## src/rtl/user_io_mux_irq_if.sv

```systemverilog
`default_nettype none
// +------------------------------------------------------------------+
// | user_io_mux_irq_if : Wishbone slave bundle for user_io_mux_irq     |
// | Rev 1.0                                                           |
// +------------------------------------------------------------------+
interface user_io_mux_irq_if;
    logic        wbs_stb_i;
    logic        wbs_cyc_i;
    logic        wbs_we_i;
    logic [3:0]  wbs_sel_i;
    logic [31:0] wbs_dat_i;
    logic [31:0] wbs_adr_i;
    logic        wbs_ack_o;
    logic [31:0] wbs_dat_o;

    modport master (
        output wbs_stb_i, wbs_cyc_i, wbs_we_i, wbs_sel_i, wbs_dat_i, wbs_adr_i,
        input  wbs_ack_o, wbs_dat_o
    );

    modport slave (
        input  wbs_stb_i, wbs_cyc_i, wbs_we_i, wbs_sel_i, wbs_dat_i, wbs_adr_i,
        output wbs_ack_o, wbs_dat_o
    );
endinterface
`default_nettype wire

```

## src/rtl/user_io_mux_irq.sv

```systemverilog
`default_nettype none
// +------------------------------------------------------------------+
// | user_io_mux_irq : pad mux + GPIO/peripheral interrupt controller  |
// | Rev 1.0                                                           |
// +------------------------------------------------------------------+
module user_io_mux_irq #(
    parameter int          NUM_PINS    = 12,
    parameter int          NUM_SRC     = 4,
    parameter int          SYNC_STAGES = 2,
    parameter logic [31:0] ADDR_BASE   = 32'h3000_1000
) (
    input  logic                wb_clk_i,
    input  logic                wb_rst_n_i,
    user_io_mux_irq_if.slave    wbs,
    input  logic [NUM_PINS-1:0] io_in,
    output logic [NUM_PINS-1:0] io_out,
    output logic [NUM_PINS-1:0] io_oeb,
    input  logic [NUM_PINS-1:0] periph_out,
    input  logic [NUM_PINS-1:0] periph_oeb,
    output logic [NUM_PINS-1:0] periph_in,
    input  logic [NUM_SRC-1:0]  src_irq_i,
    output logic [2:0]          irq
);
    localparam logic [5:0]  c_OFF_FUNC     = 6'h00;
    localparam logic [5:0]  c_OFF_GPIO_OUT = 6'h01;
    localparam logic [5:0]  c_OFF_GPIO_IN  = 6'h02;
    localparam logic [5:0]  c_OFF_PEND     = 6'h03;
    localparam logic [5:0]  c_OFF_MASK     = 6'h04;
    localparam logic [5:0]  c_OFF_ID       = 6'h05;
    localparam logic [31:0] c_ID = 32'h1010_0000 | (32'(NUM_SRC) << 8) | 32'(NUM_PINS);

    logic [2*NUM_PINS-1:0] r_func;
    logic [NUM_PINS-1:0]   r_gpio_out;
    logic [NUM_PINS-1:0]   r_mask_pin;
    logic [NUM_SRC-1:0]    r_mask_src;
    logic [NUM_PINS-1:0]   r_pend_pin;
    logic [NUM_SRC-1:0]    r_pend_src;
    logic [NUM_PINS-1:0]   r_pin_sync [SYNC_STAGES];
    logic [NUM_SRC-1:0]    r_src_sync [SYNC_STAGES];
    logic [NUM_PINS-1:0]   r_pin_prev;
    logic                  r_ack;
    logic [31:0]           r_dat;
    logic [1:0]            r_irq;

    logic [31:0]           w_be;
    logic                  w_hit;
    logic                  w_acc;
    logic                  w_wr;
    logic [5:0]            w_off;
    logic [31:0]           w_rdata;
    logic [NUM_PINS-1:0]   w_pin_sync;
    logic [NUM_SRC-1:0]    w_src_sync;
    logic [NUM_PINS-1:0]   w_pin_rise;
    logic [NUM_PINS-1:0]   w_clr_pin;
    logic [NUM_SRC-1:0]    w_clr_src;
    logic                  w_unused_adr;

    assign w_be  = {{8{wbs.wbs_sel_i[3]}}, {8{wbs.wbs_sel_i[2]}},
                    {8{wbs.wbs_sel_i[1]}}, {8{wbs.wbs_sel_i[0]}}};
    assign w_hit = wbs.wbs_cyc_i & wbs.wbs_stb_i & (wbs.wbs_adr_i[31:8] == ADDR_BASE[31:8]);
    assign w_acc = w_hit & ~r_ack;
    assign w_wr  = w_acc & wbs.wbs_we_i;
    assign w_off = wbs.wbs_adr_i[7:2];
    assign w_unused_adr = &{1'b0, wbs.wbs_adr_i[1:0]};

    assign w_pin_sync = r_pin_sync[SYNC_STAGES-1];
    assign w_src_sync = r_src_sync[SYNC_STAGES-1];
    assign w_pin_rise = w_pin_sync & ~r_pin_prev;
    assign periph_in  = w_pin_sync;

    assign w_clr_pin = (w_wr && w_off == c_OFF_PEND) ?
                       (wbs.wbs_dat_i[16 +: NUM_PINS] & w_be[16 +: NUM_PINS]) : '0;
    assign w_clr_src = (w_wr && w_off == c_OFF_PEND) ?
                       (wbs.wbs_dat_i[NUM_SRC-1:0] & w_be[NUM_SRC-1:0]) : '0;

    always_comb begin
        w_rdata = '0;
        case (w_off)
            c_OFF_FUNC:     w_rdata = 32'(r_func);
            c_OFF_GPIO_OUT: w_rdata = 32'(r_gpio_out);
            c_OFF_GPIO_IN:  w_rdata = 32'(w_pin_sync);
            c_OFF_PEND:     w_rdata = (32'(r_pend_pin) << 16) | 32'(r_pend_src);
            c_OFF_MASK:     w_rdata = (32'(r_mask_pin) << 16) | 32'(r_mask_src);
            c_OFF_ID:       w_rdata = c_ID;
            default:        w_rdata = '0;
        endcase
    end

    // Synchronisers plus the previous-value flop used for rising-edge detect.
    always_ff @(posedge wb_clk_i or negedge wb_rst_n_i) begin
        if (!wb_rst_n_i) begin
            for (int i = 0; i < SYNC_STAGES; i++) begin
                r_pin_sync[i] <= '0;
                r_src_sync[i] <= '0;
            end
            r_pin_prev <= '0;
        end else begin
            r_pin_sync[0] <= io_in;
            r_src_sync[0] <= src_irq_i;
            for (int i = 1; i < SYNC_STAGES; i++) begin
                r_pin_sync[i] <= r_pin_sync[i-1];
                r_src_sync[i] <= r_src_sync[i-1];
            end
            r_pin_prev <= w_pin_sync;
        end
    end

    always_ff @(posedge wb_clk_i or negedge wb_rst_n_i) begin
        if (!wb_rst_n_i) begin
            r_ack      <= 1'b0;
            r_dat      <= '0;
            r_func     <= '0;
            r_gpio_out <= '0;
            r_mask_pin <= '0;
            r_mask_src <= '0;
            r_pend_pin <= '0;
            r_pend_src <= '0;
            r_irq      <= '0;
        end else begin
            r_ack <= w_acc;
            r_dat <= w_acc ? w_rdata : '0;
            if (w_wr && w_off == c_OFF_FUNC)
                r_func <= (r_func & ~w_be[2*NUM_PINS-1:0])
                        | (wbs.wbs_dat_i[2*NUM_PINS-1:0] & w_be[2*NUM_PINS-1:0]);
            if (w_wr && w_off == c_OFF_GPIO_OUT)
                r_gpio_out <= (r_gpio_out & ~w_be[NUM_PINS-1:0])
                            | (wbs.wbs_dat_i[NUM_PINS-1:0] & w_be[NUM_PINS-1:0]);
            if (w_wr && w_off == c_OFF_MASK) begin
                r_mask_src <= (r_mask_src & ~w_be[NUM_SRC-1:0])
                            | (wbs.wbs_dat_i[NUM_SRC-1:0] & w_be[NUM_SRC-1:0]);
                r_mask_pin <= (r_mask_pin & ~w_be[16 +: NUM_PINS])
                            | (wbs.wbs_dat_i[16 +: NUM_PINS] & w_be[16 +: NUM_PINS]);
            end
            // A new event in the same clock as a clear keeps the bit set.
            r_pend_src <= (r_pend_src & ~w_clr_src) | w_src_sync;
            r_pend_pin <= (r_pend_pin & ~w_clr_pin) | w_pin_rise;
            r_irq[0]   <= |(r_pend_src & r_mask_src);
            r_irq[1]   <= |(r_pend_pin & r_mask_pin);
        end
    end

    assign wbs.wbs_ack_o = r_ack;
    assign wbs.wbs_dat_o = r_dat;
    assign irq           = {1'b0, r_irq};

    generate
        for (genvar k = 0; k < NUM_PINS; k++) begin : g_pin
            always_comb begin
                io_out[k] = 1'b0;
                io_oeb[k] = 1'b1;
                case (r_func[2*k +: 2])
                    2'd1: begin
                        io_out[k] = r_gpio_out[k];
                        io_oeb[k] = 1'b0;
                    end
                    2'd2: begin
                        io_out[k] = periph_out[k];
                        io_oeb[k] = periph_oeb[k];
                    end
                    default: begin
                        io_out[k] = 1'b0;
                        io_oeb[k] = 1'b1;
                    end
                endcase
            end
        end
    endgenerate
endmodule
`default_nettype wire

```

## src/flat_wrapper.sv

```systemverilog
// flat-port wrapper written by rule: the top's interface ports become plain ports
module user_io_mux_irq_flat 
#(
    parameter int          NUM_PINS    = 12,
    parameter int          NUM_SRC     = 4,
    parameter int          SYNC_STAGES = 2,
    parameter logic [31:0] ADDR_BASE   = 32'h3000_1000
)
  (wb_clk_i, wb_rst_n_i, io_in, io_out, io_oeb, periph_out, periph_oeb, periph_in, src_irq_i, irq, wbs_wbs_stb_i, wbs_wbs_cyc_i, wbs_wbs_we_i, wbs_wbs_sel_i, wbs_wbs_dat_i, wbs_wbs_adr_i, wbs_wbs_ack_o, wbs_wbs_dat_o);
  user_io_mux_irq_if wbs_i ();
  input  logic wb_clk_i;
  input  logic wb_rst_n_i;
  input  logic [NUM_PINS-1:0] io_in;
  output logic [NUM_PINS-1:0] io_out;
  output logic [NUM_PINS-1:0] io_oeb;
  input  logic [NUM_PINS-1:0] periph_out;
  input  logic [NUM_PINS-1:0] periph_oeb;
  output logic [NUM_PINS-1:0] periph_in;
  input  logic [NUM_SRC-1:0] src_irq_i;
  output logic [2:0] irq;
  input wire logic [$bits(wbs_i.wbs_stb_i)-1:0] wbs_wbs_stb_i;
  input wire logic [$bits(wbs_i.wbs_cyc_i)-1:0] wbs_wbs_cyc_i;
  input wire logic [$bits(wbs_i.wbs_we_i)-1:0] wbs_wbs_we_i;
  input wire logic [$bits(wbs_i.wbs_sel_i)-1:0] wbs_wbs_sel_i;
  input wire logic [$bits(wbs_i.wbs_dat_i)-1:0] wbs_wbs_dat_i;
  input wire logic [$bits(wbs_i.wbs_adr_i)-1:0] wbs_wbs_adr_i;
  output wire logic [$bits(wbs_i.wbs_ack_o)-1:0] wbs_wbs_ack_o;
  output wire logic [$bits(wbs_i.wbs_dat_o)-1:0] wbs_wbs_dat_o;
  assign wbs_i.wbs_stb_i = wbs_wbs_stb_i;
  assign wbs_i.wbs_cyc_i = wbs_wbs_cyc_i;
  assign wbs_i.wbs_we_i = wbs_wbs_we_i;
  assign wbs_i.wbs_sel_i = wbs_wbs_sel_i;
  assign wbs_i.wbs_dat_i = wbs_wbs_dat_i;
  assign wbs_i.wbs_adr_i = wbs_wbs_adr_i;
  assign wbs_wbs_ack_o = wbs_i.wbs_ack_o;
  assign wbs_wbs_dat_o = wbs_i.wbs_dat_o;
  user_io_mux_irq #(.NUM_PINS(NUM_PINS), .NUM_SRC(NUM_SRC), .SYNC_STAGES(SYNC_STAGES), .ADDR_BASE(ADDR_BASE)) u_core (.wb_clk_i(wb_clk_i), .wb_rst_n_i(wb_rst_n_i), .wbs(wbs_i), .io_in(io_in), .io_out(io_out), .io_oeb(io_oeb), .periph_out(periph_out), .periph_oeb(periph_oeb), .periph_in(periph_in), .src_irq_i(src_irq_i), .irq(irq));
endmodule
```

## config.mk

```make
export PLATFORM = asap7
export DESIGN_NAME = user_io_mux_irq_flat
export DESIGN_NICKNAME = d
export VERILOG_FILES = /design/src/rtl/user_io_mux_irq_if.sv /design/src/rtl/user_io_mux_irq.sv /design/src/flat_wrapper.sv
export SDC_FILE = /design/constraint.sdc
export NUM_CORES = 1
export LEC_CHECK = 0
export BUFFER_PORTS_ARGS = -buffer_cell BUFx2_ASAP7_75t_R
export CORE_MARGIN = 1
export CORE_UTILIZATION = 42
export CORNER = WC
export CTS_CLUSTER_DIAMETER = 10
export DETAILED_ROUTE_END_ITERATION = 8
export PLACE_DENSITY = 0.66
export SLEW_MARGIN = 0
export SYNTH_ARGS = -nofsm -noshare
export SYNTH_HDL_FRONTEND = slang
export SYNTH_SLANG_ARGS = --single-unit
```

## constraint.sdc

```tcl
# times in ps, capacitances in fF
create_clock -name wb_clk_i -period 580 [get_ports wb_clk_i]
set_clock_uncertainty 15 [all_clocks]
set_input_delay 29 -clock wb_clk_i [delete_from_list [all_inputs] [get_ports wb_clk_i]]
set_output_delay 29 -clock wb_clk_i [all_outputs]
set_load 5 [all_outputs]
```

---- Word-level counts from Yosys, hierarchy flattened ----
Index checks and enable logic that the tools add are counted.
Widths: inputs -> output; s select.
operators by class
  eq/ne operators ......................... 30
  multiplexer cells ....................... 28
  bitwise logic cells ..................... 33
  reductions and logical operators ........ 7
operator list
  kind                  count
  $pmux 32 s6           1
  $and 12x12->12        7
  $or 28x4->28          2
  $and 24x24->24        2
  $not 12->12           4
  $pmux 1 s2            24
  $or 12x12->12         3
  $mux 32               1
  $eq 2x1->1 const B    12
  $eq 2x2->1 const B    12
  $eq 24x22->1 const B  1
  $not 24->24           1
  $or 24x24->24         1
  $and 4x4->4           4
  $eq 6x2->1 const B    2
  $eq 6x3->1 const B    2
  $mux 12               1
  $reduce_or 12->1      1
  $not 4->4             2
  $or 4x4->4            2
  $eq 6x1->1 const B    1
  $logic_not 6->1       1
  $and 1x1->1           4
  $logic_and 1x1->1     4
  other kinds (3)       3
word-level totals
  register bits ........................... 147
  input bits .............................. 113
  output and inout port bits .............. 72
  logic and storage cells ................. 112

---- Depth between registers and ports, before layout ----
  word-level depth ........................ 9
  depth in mapped cells ................... 8
  gate-level depth less buffers ........... 5

---- Least setup slack after synthesis ----
No wires, ideal clock.
  kind .................................... register to register
  start ................................... register u_core.r_ack, in the netlist u_core.wbs.wbs_ack_o
  end ..................................... register u_core.r_mask_pin[10]
  library setup time ...................... 34.0 ps
  data arrival time ....................... 400.2 ps
  data required time ...................... 531.0 ps
  path slack .............................. 130.8 ps
  cell stages (with the launch flop) ...... 9
  path buffers ............................ 3
  clock period less this slack ............ 449.2 ps
  cells stage by stage .................... DFFASRHQNx1 > INVx1 > OR4x1 > OR4x1 > BUFx3 > BUFx6f > BUFx4f > OAI21x1 > OA21x2
on the way
  longest elaborated chain between the ends .. 4
ends and longest elaborated chain
  item                    RTL line                text
  from (decl)             user_io_mux_irq.sv:41   logic r_ack;
  from (signal assigned)  user_io_mux_irq.sv:120  r_ack <= w_acc;
  $not 1->1               user_io_mux_irq.sv:61   assign w_acc = w_hit & ~r_ack;
  $and 1x1->1             user_io_mux_irq.sv:61
  $and 1x1->1             user_io_mux_irq.sv:62   assign w_wr = w_acc & wbs.wbs_we_i;
  $logic_and 1x1->1       user_io_mux_irq.sv:128  if (w_wr && w_off == c_OFF_MASK) begin
  to (signal assigned)    user_io_mux_irq.sv:131  r_mask_pin <= (r_mask_pin & ~w_be[16 +: NUM_PINS])
  to (decl)               user_io_mux_irq.sv:34   logic [NUM_PINS-1:0] r_mask_pin;
Every way passes these cells.
A chain may end at the register's enable or synchronous reset.

---- Worst setup path after layout ----
  start ................................... register u_core.r_ack, in the netlist u_core.wbs.wbs_ack_o
  end ..................................... register u_core.r_func[9]
on the way
  longest elaborated chain between the ends .. 4
ends and longest elaborated chain
  item                  RTL line                text
  $not 1->1             user_io_mux_irq.sv:61
  $and 1x1->1           user_io_mux_irq.sv:61
  $and 1x1->1           user_io_mux_irq.sv:62
  $logic_and 1x1->1     user_io_mux_irq.sv:122  if (w_wr && w_off == c_OFF_FUNC)
  to (signal assigned)  user_io_mux_irq.sv:123  r_func <= (r_func & ~w_be[2*NUM_PINS-1:0])
  to (decl)             user_io_mux_irq.sv:32   logic [2*NUM_PINS-1:0] r_func;
Every way passes these cells.

==> impl_metrics.env <==
export IMPL_synthArstFlopShare=1.00
export IMPL_die_y_um=17.5
export IMPL_hold_class="input port to register"
export IMPL_clock_power_share=0.476
export IMPL_seqCellArea_um2=54.6
export IMPL_die_width_um=17.5
export IMPL_multi_input_area_um2=35.9
export IMPL_ant_nets=0
export IMPL_placed_area_um2=120
export IMPL_critical_path_peak_fanout=12
export IMPL_slew_limit_headroom=0.278
export IMPL_clock_root_buffer="BUFx4"
export IMPL_fp_row_count=57
export IMPL_leakagePower_nw=1580
export IMPL_synthTopCellsByArea="DFFASRHQNx1, OA21x2, INVx1, OAI21x1, OR4x1"
export IMPL_arrival_ps=582
export IMPL_die_area_um2=306
export IMPL_synth_top_cell_by_area="DFFASRHQNx1"
export IMPL_drt_iter0_drc=126
export IMPL_initial_core_util=0.424
export IMPL_grt_usage=0.0973
export IMPL_design_area_um2=141
export IMPL_syn_area_um2=101
export IMPL_cts_tree="built"
export IMPL_ir_drop_mv=1.86
export IMPL_seq_power_share=0.403
export IMPL_grt_max_degree=63
export IMPL_crit_path_end_kind="register"
export IMPL_cp_num_buf_inv=4
export IMPL_placed_cells_incl_taps=1070
export IMPL_cts_buffers=17
export IMPL_worstPathCellList="INVx1 -> OR4x1 -> OR4x1 -> BUFx2 -> OR4x1 -> BUFx2 -> OAI21x1 -> BUFx2"
export IMPL_coreArea_um2=238
export IMPL_yosysSeqAreaShare=0.542
export IMPL_ys_types=27
export IMPL_pre_cts_slack_ps=68.3
export IMPL_synth_common_cells="DFFASRHQNx1, INVx1, OA21x2"
export IMPL_grt_overflow=0
export IMPL_rsz0062_at_grt="false"
export IMPL_p_comb_frac=0.121
export IMPL_portBuffers=174
export IMPL_netlist_area_leader_share=0.542
export IMPL_grt_pass1_vias=7748
export IMPL_internal_power_w=0.000308
export IMPL_fmax_mhz=1970
export IMPL_postSynthAreaPerCell_um2=0.150
export IMPL_use_m3=0.213
export IMPL_critical_path_class="register to register"
export IMPL_drtPass1Iterations=4
export IMPL_stdcell_count=1312
export IMPL_report_final_slew_viol_count=0
export IMPL_switching_share=0.285
export IMPL_grt_pass1_wl_mm=3.77
export IMPL_worst_pin_slew_ps=231
export IMPL_htree_num_levels=4
export IMPL_busiest_layer="M3"
export IMPL_crit_slowest_cell="OR4x1"
export IMPL_status="complete, no violations"
export IMPL_power_switching_w=0.000124
export IMPL_synth_ff_latch_count=144
export IMPL_post_drt_wl_per_cell_um=1.85
export IMPL_period_needed_ps=507
export IMPL_syn2layout_area_growth_pct=39.7
export IMPL_synthCells=670
export IMPL_crit_required_ps=655
export IMPL_min_period_over_period=0.875
export IMPL_holdWs_ps=4.34
export IMPL_routabilityCongestion=0.558
export IMPL_grt_m4_usage=0.0317
export IMPL_power_density_nw_per_um2=3080
export IMPL_ioPinCount=185
export IMPL_hold_viol_final=0
export IMPL_m2_usage=0.203
export IMPL_worstSkewPairLatency_ps=125
export IMPL_clk_path_buf_depth=2
export IMPL_yosysWarnings=1
export IMPL_synth_ff_type="DFFASRHQNx1"
export IMPL_maxCapViolCount=0
export IMPL_drc=0
export IMPL_routed_wl_mm=2.42
export IMPL_path_delay_family="simple AND/OR/NAND/NOR gates"
export IMPL_antennaDiodeCount=0
export IMPL_drive_above_1_share=0.459
export IMPL_clkTransAtPathRegs_ps=23
export IMPL_critical_path_max_stage_delay_ps=84
export IMPL_fin_ws_ps=72.8
export IMPL_dp_hpwl_mm=1.71
export IMPL_viasPerCell=6.15
export IMPL_finalSetupTns_ps=0
export IMPL_nFillCells=1271
export IMPL_nets=1298
export IMPL_clock_sinks=144
export IMPL_setup_violations_final=0
export IMPL_startpoint_type="register"
export IMPL_vias=8063
export IMPL_post_synth_top_count_cell="DFFASRHQNx1"
layer usage:
metal,part of all wire,wire (µm)
M2,0.34,825
M3,0.52,1270
M4,0.095,231
M5,0.041,100
M6,0,0
M7,0,0
flip-flops by register name (all words and copies together), names as in the netlist:
name	count
u_core.r_pin_prev	12
u_core.r_pend_pin	12
u_core.r_mask_src	4
u_core.r_src_sync	4
u_core.r_pend_src	4
u_core.r_irq	2
u_core.wbs.wbs_ack_o	1
u_core.r_func	24
u_core.wbs.wbs_dat_o	29
u_core.w_src_sync	4
u_core.r_mask_pin	12
u_core.periph_in	12
u_core.r_gpio_out	12
u_core.r_pin_sync	12
power by group through the flow:
stage / combinational, W / clock [W] / sequential, W
2_1_floorplan: 0.0000193 / 0 / 0.000178
3_3_place_gp: 0.0000367 / 0 / 0.000178
3_5_place_dp: 0.0000369 / 0 / 0.000178
4_1_cts: 0.0000515 / 0.000208 / 0.000175
5_1_grt: 0.0000555 / 0.000216 / 0.000175
6_report: 0.0000526 / 0.000206 / 0.000175
worst paths after layout:
check,start,end,slack [ps],cells past startpoint
worst min register to register,u_core.r_src_sync[4]$_DFF_PN0_,u_core.w_src_sync[0]$_DFF_PN0_,47,1
min in group asynchronous,wb_rst_n_i,u_core.periph_in[1]$_DFF_PN0_,17,6
max in group asynchronous,wb_rst_n_i,u_core.r_pin_sync[18]$_DFF_PN0_,429,7
worst max-delay path,u_core.wbs.wbs_ack_o$_DFF_PN0_,u_core.r_func[9]$_DFFE_PN0P_,73,8
worst max register to register,u_core.wbs.wbs_ack_o$_DFF_PN0_,u_core.r_func[9]$_DFFE_PN0P_,73,8
worst min-delay path,wbs_wbs_dat_i[16],u_core.r_pend_pin[0]$_DFF_PN0_,4,5
cell type report:
class                   instances  area share
flip-flops and latches        144       0.388
multi-input cells             340       0.255
repair buffers                398       0.211
tie cells                     148      0.0460
inverters                     136      0.0423
clock buffers                  21      0.0267
well taps                     114      0.0236
clock inverters                11     0.00726
cell families (layout without fill, tap and decap cells):
| kind of cell | after synthesis | count (layout) | synth area share |
|---|---|---|---|
| buffers and inverters | 184 | 566 | 0.0999 |
| AOI/OAI and AO/OA | 183 | 183 | 0.209 |
| and+or+nand+nor | 157 | 157 | 0.148 |
| DFF | 144 | 144 | 0.542 |
| other | 2 | 148 | 0.000869 |
cell usage in the layout (no fill, tap or decap), types with 11 or more instances in the layout:
master       instances
NAND2x1             25
OAI21x1             49
INVx1              136
DFFASRHQNx1        144
AO22x2              12
NOR2x1              16
TIEHIx1            144
OR3x1               33
OR2x2               11
OR4x1               51
BUFx2              391
OAI22x1             23
OA21x2              77
BUFx10              16
stage by stage:
step | power, W | utilization
finish | 0.000433 | 0.592
global route | 0.000447 | 0.592
CTS | 0.000434 | 0.590
detailed placement | 0.000215 | 0.507
global placement | 0.000215 | 0.507
floorplan | 0.000198 | -
repair_timing:
action                    in CTS  in global routing
hold endpoints to repair     160                  7
hold buffers                 203                  7
setup buffers                  0                  0
worst min-delay path: stages:
cell	delay [ps]
BUFx2	19
BUFx2	27
INVx1	11
OR4x1	48
AO22x2	31
Note: power is estimated with default switching activity, not from simulation.
